**config.mk**
```make
export PLATFORM = ihp-sg13g2
export DESIGN_NAME = multicycle_sequencer
export DESIGN_NICKNAME = d
export VERILOG_FILES = /design/src/rtl/multicycle_sequencer.sv
export SDC_FILE = /design/constraint.sdc
export NUM_CORES = 1
export LEC_CHECK = 0
export BUFFER_PORTS_ARGS = -buffer_cell sg13g2_buf_2
export CORE_MARGIN = 20
export CORE_UTILIZATION = 51
export CTS_CLUSTER_DIAMETER = 30
export DETAILED_ROUTE_END_ITERATION = 10
export PLACE_DENSITY = 0.77
export SKIP_CTS_REPAIR_TIMING = 1
export SLEW_MARGIN = 40
export SYNTH_ARGS = -nofsm -noshare
export SYNTH_HDL_FRONTEND = slang
export SYNTH_SLANG_ARGS = --single-unit
export TNS_END_PERCENT = 10
```
**constraint.sdc**
```tcl
create_clock -name clk -period 1.8 [get_ports clk]
set_input_delay 0.09 -clock clk [delete_from_list [all_inputs] [get_ports clk]]
set_output_delay 0.09 -clock clk [all_outputs]
set_load 0.03 [all_outputs]
```
**src/rtl/multicycle_sequencer.sv**
```systemverilog
// Multi-cycle control FSM for the unpipelined RISC-V datapath: walks each
// instruction through FETCH/DECODE/EXEC/MEM/WB, issues strobes and handshakes.
module multicycle_sequencer #(
  parameter int unsigned TIMEOUT = 16,
  parameter int unsigned CNT_W   = 32
) (
  input  logic             clk,
  input  logic             rst_n,
  input  logic             run,
  output logic             imem_req,
  input  logic             imem_ready,
  output logic             ir_we,
  input  logic             dec_reg_write,
  input  logic             dec_mem_en,
  input  logic             dec_mem_wr,
  output logic             dmem_req,
  output logic             dmem_we,
  input  logic             dmem_ready,
  output logic             rf_we,
  output logic             pc_we,
  output logic [CNT_W-1:0] retire_cnt,
  output logic             err,
  output logic [2:0]       state_o
);

  typedef enum logic [2:0] {
    IDLE   = 3'd0,
    FETCH  = 3'd1,
    DECODE = 3'd2,
    EXEC   = 3'd3,
    MEM    = 3'd4,
    WB     = 3'd5,
    ERR    = 3'd7
  } state_t;

  localparam int unsigned WAIT_W = (TIMEOUT < 2) ? 1 : $clog2(TIMEOUT + 1);
  localparam bit          TO_EN  = (TIMEOUT != 0);
  localparam logic [WAIT_W-1:0] WAIT_LAST = WAIT_W'((TIMEOUT == 0) ? 0 : TIMEOUT - 1);

  state_t            state, state_nxt;
  logic [WAIT_W-1:0] wait_cnt;
  logic              rw_q, me_q, mw_q;
  logic              waiting, timeout_hit;

  assign state_o = state;

  // A ready arriving on the last allowed cycle suppresses the timeout
  // because waiting is already low in that cycle.
  assign waiting     = ((state == FETCH) && !imem_ready) ||
                       ((state == MEM)   && !dmem_ready);
  assign timeout_hit = TO_EN && waiting && (wait_cnt == WAIT_LAST);

  always_comb begin
    state_nxt = state;
    imem_req  = 1'b0;
    ir_we     = 1'b0;
    dmem_req  = 1'b0;
    dmem_we   = 1'b0;
    rf_we     = 1'b0;
    pc_we     = 1'b0;
    case (state)
      IDLE: begin
        if (run) state_nxt = FETCH;
      end
      FETCH: begin
        imem_req = 1'b1;
        ir_we    = imem_ready;
        if (imem_ready)       state_nxt = DECODE;
        else if (timeout_hit) state_nxt = ERR;
      end
      DECODE: begin
        state_nxt = EXEC;
      end
      EXEC: begin
        if (me_q)      state_nxt = MEM;
        else if (rw_q) state_nxt = WB;
        else begin
          pc_we     = 1'b1;
          state_nxt = run ? FETCH : IDLE;
        end
      end
      MEM: begin
        dmem_req = 1'b1;
        dmem_we  = mw_q;
        if (dmem_ready) begin
          if (mw_q) begin
            pc_we     = 1'b1;
            state_nxt = run ? FETCH : IDLE;
          end else begin
            state_nxt = WB;
          end
        end else if (timeout_hit) begin
          state_nxt = ERR;
        end
      end
      WB: begin
        rf_we     = 1'b1;
        pc_we     = 1'b1;
        state_nxt = run ? FETCH : IDLE;
      end
      ERR: begin
        state_nxt = ERR;
      end
      default: begin
        state_nxt = IDLE;
      end
    endcase
  end

  always_ff @(posedge clk) begin
    if (!rst_n) begin
      state      <= IDLE;
      wait_cnt   <= '0;
      rw_q       <= 1'b0;
      me_q       <= 1'b0;
      mw_q       <= 1'b0;
      err        <= 1'b0;
      retire_cnt <= '0;
    end else begin
      state <= state_nxt;
      if (state == DECODE) begin
        rw_q <= dec_reg_write;
        me_q <= dec_mem_en;
        mw_q <= dec_mem_wr;
      end
      // Counter is zero outside the wait states, so entry clears it implicitly.
      wait_cnt <= waiting ? wait_cnt + 1'b1 : '0;
      if (state_nxt == ERR) err <= 1'b1;
      if (pc_we) retire_cnt <= retire_cnt + 1'b1;
    end
  end

endmodule

```
==> impl_metrics.csv, run 1 <==
group,metric,value,unit
run_status,status,"finished clean",
route,drtPass1Iterations,4,
floorplan,rows,23,
synth,postSynthAreaPerCell,16.3,um^2
setup_path,cp-end-kind,"register",
setup_path,cp.arrival,1630,ps
placed_design,io_buffers,49,
grt,grt-ovfl-total,0,
route,vias_per_cell,5.60,
route,drtIter0Drc,115,
finish,diodes,0,
finish,nNetsFinal,384,
setup_path,worstPathCellList,"nor2b_1, nand3_1, a21o_1, buf_1, or3_1, a21oi_1",
floorplan,die_w,133,um
grt,grt_pass1_wl,13500,um
setup_path,crit_family,"simple AND/OR/NAND/NOR gates",
power_and_ir_drop,power.density,343,nW/um^2
power_and_ir_drop,pwr-share-clk,22.6,%
min_path,hp-class,"in2reg",
route,wl_metal4,109,um
floorplan,io_pins,50,
finish,area_growth,20.7,%
synth,netlist.area_leader.share,48.9,%
synth,yosysTopAreaCell,"dfrbpq_1",
route,wl_metal3,3620,um
clock_tree,clk_pin_slew_worst_paths,50,ps
clock_tree,cts.sinks,44,
power_and_ir_drop,switching_share,15.6,%
setup_path,max_stage_delay,280,ps
route,wl_metal2,4560,um
floorplan,die_area,17700,um^2
floorplan,dieHeight,133,um
synth,synth_cell_types,28,
synth,synth_ff_type,"dfrbpq_1",
synth,ys_ff_latch,44,
power_and_ir_drop,p_seq_share,72.9,%
synth,yosysMostFrequentCell,"dfrbpq_1",
synth,ys_top_cells_by_count,"dfrbpq_1 (44), nor2_1 (29), o21ai_1 (25)",
grt,grt_pass1_vias,2246,
power_and_ir_drop,vdd_drop_max,0.00279,V
power_and_ir_drop,internal-power,0.00154,W
route,wirelength,8290,um
timing,setup_viol_count_final,0,
run,cap_violations,0,
finish,final_core_util,66.1,%
synth,yosys-top-cells-area,"dfrbpq_1 (49%), o21ai_1 (5.1%), mux2_1 (4.9%), nor2_1 (4.8%), a21oi_1 (4.5%)",
floorplan,core_area,8050,um^2
timing,period_minus_slack,1520,ps
synth,yosysWarnings,1,
grt,antenna_found_initial,0,
synth,seq_area_frac_synth,48.9,%
grt,grt_usage,6.69,%
setup_path,critPathKind,"reg2reg",
clock_tree,cts_root_buf,"buf_4",
floorplan,start_util,54.8,%
clock_tree,clk_path_buf_depth,2,
timing,max_freq,656,MHz
timing,finalHoldViolations,0,
synth,syn_inst,271,
timing,tns,0,ps
setup_path,path_buf_inv,1,
route,final_antenna_net_count,0,
power_and_ir_drop,p_switching,0.000284,W
setup_path,crit_slowest_cell,"a21o_1",
synth,synthesis.area,4410,um^2
clock_tree,cts_buffers,9,
timing,hold_ws,62.4,ps
power_and_ir_drop,p_leak,191,nW
placed_design,dp_hpwl,6420,um
clock_tree,cts_tree,"done",
grt,grt_max_degree,9,
setup_path,crit_fanout,8,
floorplan,taps,0,
route,vias,2118,
power_and_ir_drop,comb_power_share,4.5,%
route,wl_per_cell,21.9,um
timing,slew_headroom,84.0,%
timing,fanout_violations,0,
placed_design,gp_congestion,0.510,
timing,skew,8.17,ps
setup_path,cp-start-kind,"register",
timing,fin_crit_sh,84.7,%
timing,tightest_slew,401,ps
route,drc,0,
clock_tree,clk_latency,240,ps
finish,final_layout_size_suffix_gt1_share,16.7,%
clock_tree,htree_num_levels,3,
timing,rsz0062_at_grt,"false",
timing,slew_violations,0,
setup_path,required,1910,ps
==> registers in the layout (all words and copies together), names as in the netlist <==
signal      cells
retire_cnt     32
rw_q            1
err             1
me_q            1
state_o         3
wait_cnt        5
mw_q            1
==> metrics by stage <==
step	std cells	worst slack [ps]	power (W)	cell area, um^2
after global routing	378	176	0.00189	5330
after global placement	365	393	0.00143	5170
final	378	275	0.00183	5330
after CTS	378	277	0.00184	5330
after detailed placement	365	307	0.00143	5170
after floorplan	314	439	0.00140	4720
==> worst register-to-register path, stage by stage, from the launching register on <==
cell      delay, ps
dfrbpq_1        270
nor2b_1         180
nand3_1         260
a21o_1          280
buf_1           160
or3_1           170
a21oi_1          80
==> area by class of cell <==
type,instances,area (um^2)
Sequential cell,44,2160
Fill cell,426,2730
Tie cell,44,319
Clock buffer,9,131
Timing Repair Buffer,62,541
Inverter,14,76.2
Multi-Input combinational cell,201,2080
Clock inverter,4,21.8
==> power groups by stage <==
stage                     combinational, W  sequential (W)  clock, W
after floorplan                  0.0000520         0.00135         0
after global placement           0.0000787         0.00135         0
after detailed placement         0.0000796         0.00135         0
after CTS                        0.0000799         0.00133  0.000427
after global routing             0.0000919         0.00133  0.000465
final                            0.0000818         0.00133  0.000413
==> logic make-up after synthesis <==
family / count (synthesis) / synth area share [%]
flops: 44 / 48.9
compound gates: 56 / 12.4
xor+xnor: 8 / 2.63
mux: 12 / 4.94
buf+inv: 25 / 3.78
other cells: 1 / 0.165
simple gates: 125 / 27.2
==> worst paths after layout <==
| check | from | end | slack [ps] | cells past startpoint |
|---|---|---|---|---|
| worst min register to register | err | err | 310 | 2 |
| worst max-delay path | state_o[2] | retire_cnt[30] | 280 | 6 |
| worst max register to register | state_o[2] | retire_cnt[30] | 280 | 6 |
| worst min-delay path | rst_n | me_q | 60 | 2 |
==> metal layers <==
metal / vias up / global-route usage (%) / share of wire (%)
Metal5: - / 0 / 0
Metal4: 0 / 0 / 1.3
Metal3: 32 / 10.2 / 44
Metal2: 938 / 17.5 / 55
Metal1: 1148 / - / -
==> cells in the final DEF, fill, tap and decap left out, types with 4 or more instances in the layout <==
cell type and instances:
nor2_1 29, buf_2 50, nand3_1 9, a21oi_1 22
buf_1 12, xnor2_1 5, o21ai_1 25, nand3b_1 7
inv_1 18, nand4_1 13, dfrbpq_1 44, buf_4 9
and3_1 4, nor3_1 9, or3_1 7, tiehi 44
mux2_1 12, or2_1 5, and4_1 6, and2_1 20
a21o_1 5, nand2_1 10
Power figures use the tool's default switching activity.
==> inputs of run 2 (changes only) <==
--- a/config.mk
+++ b/config.mk
@@ -7,10 +7,10 @@
 export LEC_CHECK = 0
 export BUFFER_PORTS_ARGS = -buffer_cell sg13g2_buf_2
 export CORE_MARGIN = 20
-export CORE_UTILIZATION = 51
+export CORE_UTILIZATION = 50
 export CTS_CLUSTER_DIAMETER = 30
 export DETAILED_ROUTE_END_ITERATION = 10
-export PLACE_DENSITY = 0.77
+export PLACE_DENSITY = 0.79
 export SKIP_CTS_REPAIR_TIMING = 1
 export SLEW_MARGIN = 40
 export SYNTH_ARGS = -nofsm -noshare
==> constraint.sdc (replaced) <==
create_clock -name clk -period 1.26 [get_ports clk]
set_input_delay 0.063 -clock clk [delete_from_list [all_inputs] [get_ports clk]]
set_output_delay 0.063 -clock clk [all_outputs]
set_load 0.03 [all_outputs]
==> impl_metrics.csv, run 2 (synthesis results as in run 1) <==
group,metric,value,unit
finish,multi_input_area,2120,um^2
placed_design,dpl_cell_area,5420,um^2
floorplan,io_pins,50,
floorplan,core_area,8490,um^2
setup_path,cp.arrival,1320,ps
timing,tightest_slew,251,ps
power_and_ir_drop,pwr-share-clk,23.1,%
power_and_ir_drop,p_switching,0.000400,W
finish,layout_commonest_cell,"buf_2",
timing,skew,6.52,ps
placed_design,gp_congestion,0.529,
finish,regArea,2170,um^2
setup_path,r2r_start,"state_o[2]",
timing,slew_violations,0,
min_path,hp-class,"in2reg",
finish,fin_area,5700,um^2
finish,fillers,461,
placed_design,dp_hpwl,6730,um
timing,fanout_violations,0,
finish,final_layout_size_suffix_gt1_share,21.1,%
clock_tree,cts.sinks,44,
floorplan,dieHeight,134,um
power_and_ir_drop,vdd_drop_max,0.00356,V
timing,rsz0062_at_grt,"true",
timing,max_freq,824,MHz
power_and_ir_drop,p_seq_share,72.3,%
setup_path,cp-start-kind,"register",
clock_tree,cts_buffers,9,
grt,grt_pass1_vias,2240,
run_status,status,"finished clean",
finish,nNetsFinal,421,
grt,grt_pass1_wl,13300,um
run,cap_violations,0,
floorplan,die_w,134,um
finish,diodes,0,
setup_path,cp-end-kind,"register",
power_and_ir_drop,internal-power,0.00224,W
timing,fin_crit_sh,96.3,%
grt,antenna_found_initial,0,
floorplan,taps,0,
setup_path,startpoint,"state_o[2]",
grt,grt-ovfl-total,0,
clock_tree,clk_path_buf_depth,2,
route,vias,2286,
route,vias_per_cell,5.47,
clock_tree,cts_tree,"done",
route,drc,0,
finish,final_core_util,67.1,%
setup_path,ff2ff_setup_slack,50,ps
grt,grt_max_degree,9,
finish,area_growth,29.2,%
timing,period_minus_slack,1210,ps
power_and_ir_drop,power.density,463,nW/um^2
route,drtIter0Drc,114,
grt,grt_usage,6.63,%
power_and_ir_drop,p_leak,195,nW
setup_path,crit_fanout,6,
clock_tree,cts_root_buf,"buf_4",
clock_tree,clk_pin_slew_worst_paths,50,ps
clock_tree,clk_latency,220,ps
power_and_ir_drop,comb_power_share,4.6,%
setup_path,required,1370,ps
finish,largest_reg_flops,32,
setup_path,critPathKind,"reg2reg",
finish,regMostFlops,"retire_cnt",
route,drtPass1Iterations,4,
finish,layout_common_cells,"buf_2 (57), buf_1 (44), tiehi (44), dfrbpq_1 (36), nor2_1 (28)",
floorplan,start_util,51.9,%
power_and_ir_drop,switching_share,15.2,%
floorplan,die_area,17900,um^2
timing,slew_headroom,90.0,%
route,final_antenna_net_count,0,
timing,hold_ws,48.3,ps
timing,finalHoldViolations,0,
floorplan,rows,24,
timing,setup_viol_count_final,0,
min_path,hold_path_startpoint,"rst_n",
route,wl_per_cell,20.4,um
clock_tree,htree_num_levels,3,
placed_design,io_buffers,49,
route,wirelength,8540,um
[run 2: changes by cell type in the layout (fill, tap and decap cells not counted), sizes merged]
cell	before	now
buf	71	111
[run 2: final cells by class]
cell class	count	share of cell area, %
repair buffers	99	14.7
multi-input cells	201	37.2
clock inverters	4	0.382
clock buffers	12	2.67
inverters	14	1.34
flip-flops and latches	44	38.1
tie cells	44	5.60
[run 2: critical path, cell delays in order (launching register included)]
cell,delay (ps)
dfrbpq_2,200
nor2b_2,130
nand3_1,130
buf_1,100
a21o_2,150
buf_8,90
nor3_1,130
mux2_1,190
[run 2: path summary, 6_finish.rpt]
kind                            depth (start not counted)              to
worst min register to register                          2             err
worst min-delay path                                    2            me_q
worst max-delay path                                    7  retire_cnt[25]
worst max register to register                          7  retire_cnt[25]
[run 2: power by group through the flow]
stage          Combinational, W  Sequential, W  Clock (W)
5_1_grt                0.000136        0.00190   0.000685
6_report               0.000121        0.00191   0.000610
4_1_cts                0.000118        0.00190   0.000641
3_3_place_gp           0.000115        0.00193          0
3_5_place_dp           0.000117        0.00193          0
2_1_floorplan         0.0000812        0.00194          0
[run 2: per-layer routing]
metal | global-route usage, % | part of all wire (%) | up-vias | routed length (um)
Metal2 | 17.2 | 53 | 994 | 4540
Metal5 | 0 | 0 | - | 0
Metal1 | - | - | 1238 | -
Metal4 | 0 | 4.4 | 0 | 372
Metal3 | 10.2 | 42 | 54 | 3630
[run 2: stage by stage]
| step | worst slack, ps | total power (W) | cells | setup TNS [ps] |
|---|---|---|---|---|
| floorplan | -46.1 | 0.00202 | 314 | -54.4 |
| global placement | 58.1 | 0.00205 | 396 | 0 |
| detailed placement | 15.5 | 0.00205 | 396 | 0 |
| CTS | -4.16 | 0.00266 | 412 | -4.16 |
| global route | -34.5 | 0.00273 | 418 | -131 |
| finish | 46.1 | 0.00264 | 418 | 0 |
==> inputs of run 3 (changes only) <==
--- a/config.mk
+++ b/config.mk
@@ -6,11 +6,12 @@
 export NUM_CORES = 1
 export LEC_CHECK = 0
 export BUFFER_PORTS_ARGS = -buffer_cell sg13g2_buf_2
+export CORE_ASPECT_RATIO = 2
 export CORE_MARGIN = 20
-export CORE_UTILIZATION = 50
+export CORE_UTILIZATION = 51
 export CTS_CLUSTER_DIAMETER = 30
 export DETAILED_ROUTE_END_ITERATION = 10
-export PLACE_DENSITY = 0.79
+export PLACE_DENSITY = 0.77
 export SKIP_CTS_REPAIR_TIMING = 1
 export SLEW_MARGIN = 40
 export SYNTH_ARGS = -nofsm -noshare
==> constraint.sdc (replaced) <==
create_clock -name clk -period 1.55 [get_ports clk]
set_input_delay 0.0775 -clock clk [delete_from_list [all_inputs] [get_ports clk]]
set_output_delay 0.0775 -clock clk [all_outputs]
set_load 0.03 [all_outputs]
==> impl_metrics.csv, run 3 (synthesis results as in run 1) <==
group,metric,value,unit
clock_tree,clk_pin_slew_worst_paths,50,ps
finish,diodes,0,
setup_path,required,1660,ps
finish,fin_area,5370,um^2
timing,max_freq,728,MHz
grt,grt-ovfl-total,0,
finish,final_layout_size_suffix_gt1_share,16.1,%
timing,tightest_slew,411,ps
grt,grt_max_degree,9,
floorplan,die_w,106,um
timing,finalHoldViolations,0,
grt,grt_pass1_vias,2071,
setup_path,cp-start-kind,"register",
setup_path,cp.arrival,1490,ps
setup_path,r2r_start,"state_o[2]",
floorplan,core_area,8390,um^2
route,wirelength,8510,um
floorplan,io_pins,50,
route,vias,2171,
floorplan,start_util,52.6,%
route,drtPass1Iterations,4,
timing,fin_crit_sh,88.6,%
timing,fanout_violations,0,
placed_design,gp_congestion,0.504,
clock_tree,htree_num_levels,3,
route,drc,0,
route,wl_per_cell,22.2,um
grt,grt_pass1_wl,13100,um
floorplan,rows,34,
route,final_antenna_net_count,0,
setup_path,worstPathCellList,"nor2b_1, nand3_1, buf_1, a21oi_2, and4_1, mux2_1",
run_status,status,"finished clean",
timing,rsz0062_at_grt,"false",
min_path,hp-class,"in2reg",
setup_path,cp-end-kind,"register",
finish,layout_commonest_cell,"buf_2",
floorplan,dieHeight,172,um
min_path,hold_path_startpoint,"rst_n",
run,cap_violations,0,
clock_tree,clk_latency,230,ps
clock_tree,cts.sinks,44,
power_and_ir_drop,p_leak,202,nW
floorplan,die_area,18100,um^2
route,vias_per_cell,5.65,
clock_tree,cts_tree,"done",
setup_path,critPathKind,"reg2reg",
grt,antenna_found_initial,0,
power_and_ir_drop,vdd_drop_max,0.00255,V
setup_path,crit_slowest_cell,"dfrbpq_1",
finish,stdcell_count,384,
finish,nNetsFinal,390,
timing,setup_viol_count_final,0,
setup_path,max_stage_delay,280,ps
timing,slew_violations,0,
grt,grt_usage,6.81,%
setup_path,crit_family,"simple AND/OR/NAND/NOR gates",
power_and_ir_drop,power.density,394,nW/um^2
finish,largest_reg_flops,32,
placed_design,dpl_cell_area,5210,um^2
placed_design,io_buffers,49,
setup_path,crit_fanout,8,
timing,tns,0,ps
timing,skew,4.28,ps
finish,regMostFlops,"retire_cnt",
timing,period_minus_slack,1370,ps
placed_design,place_inst,371,
floorplan,taps,0,
timing,hold_ws,58.3,ps
setup_path,startpoint,"state_o[2]",
clock_tree,cts_root_buf,"buf_4",
timing,slew_headroom,83.6,%
finish,layout_common_cells,"buf_2 (49), dfrbpq_1 (44), tiehi (44), nor2_1 (29), o21ai_1 (25)",
route,drtIter0Drc,112,
placed_design,dp_hpwl,6790,um
clock_tree,clk_path_buf_depth,2,
setup_path,path_buf_inv,1,
setup_path,ff2ff_setup_slack,180,ps
clock_tree,cts_buffers,9,
finish,area_growth,21.7,%
run 3: cell count changes in the layout (fill, tap and decap cells not counted), moves of 2 or more:
cell,change
buf_2,-8
nor3_2,-2
nor3_1,+2
dfrbpq_2,-8
buf_1,-25
dfrbpq_1,+8
run 3: cell type report:
cell class              count  area [um^2]
fillers                   475         3020
tie cells                  44          319
clock inverters             4         21.8
clock buffers               9          131
flip-flops and latches     44         2160
multi-input cells         201         2080
inverters                  14         76.2
repair buffers             68          582
run 3: tightest hold or removal path, stage by stage:
cell      delay [ps]
buf_2             90
nand2b_1          60
inv_1             30
run 3: worst paths after layout:
path | end | cells past startpoint
max | retire_cnt[29] | 6
min reg2reg | err | 2
max reg2reg | retire_cnt[29] | 6
min | state_o[2] | 3
run 3: layer usage:
metal / routed length [um] / global-route usage [%]
Metal2: 5150 / 20.5
Metal4: 270 / 0.109
Metal5: 0 / 0
Metal3: 3090 / 8.26
run 3: report_power, final:
part | switching [W] | internal (W)
clock | 0.000249 | 0.000221
sequential | 0.00000629 | 0.00154
combinational | 0.0000653 | 0.0000294
total | 0.000320 | 0.00179
run 3: stage by stage:
| step | total power [W] | setup slack (ps) | util (%) |
|---|---|---|---|
| 2_1_floorplan | 0.00163 | 189 | - |
| 3_3_place_gp | 0.00166 | 206 | 62.2 |
| 3_5_place_dp | 0.00166 | 177 | 62.2 |
| 4_1_cts | 0.00213 | 162 | 64.0 |
| 5_1_grt | 0.00219 | 70.7 | 64.0 |
| 6_report | 0.00211 | 176 | 64.0 |
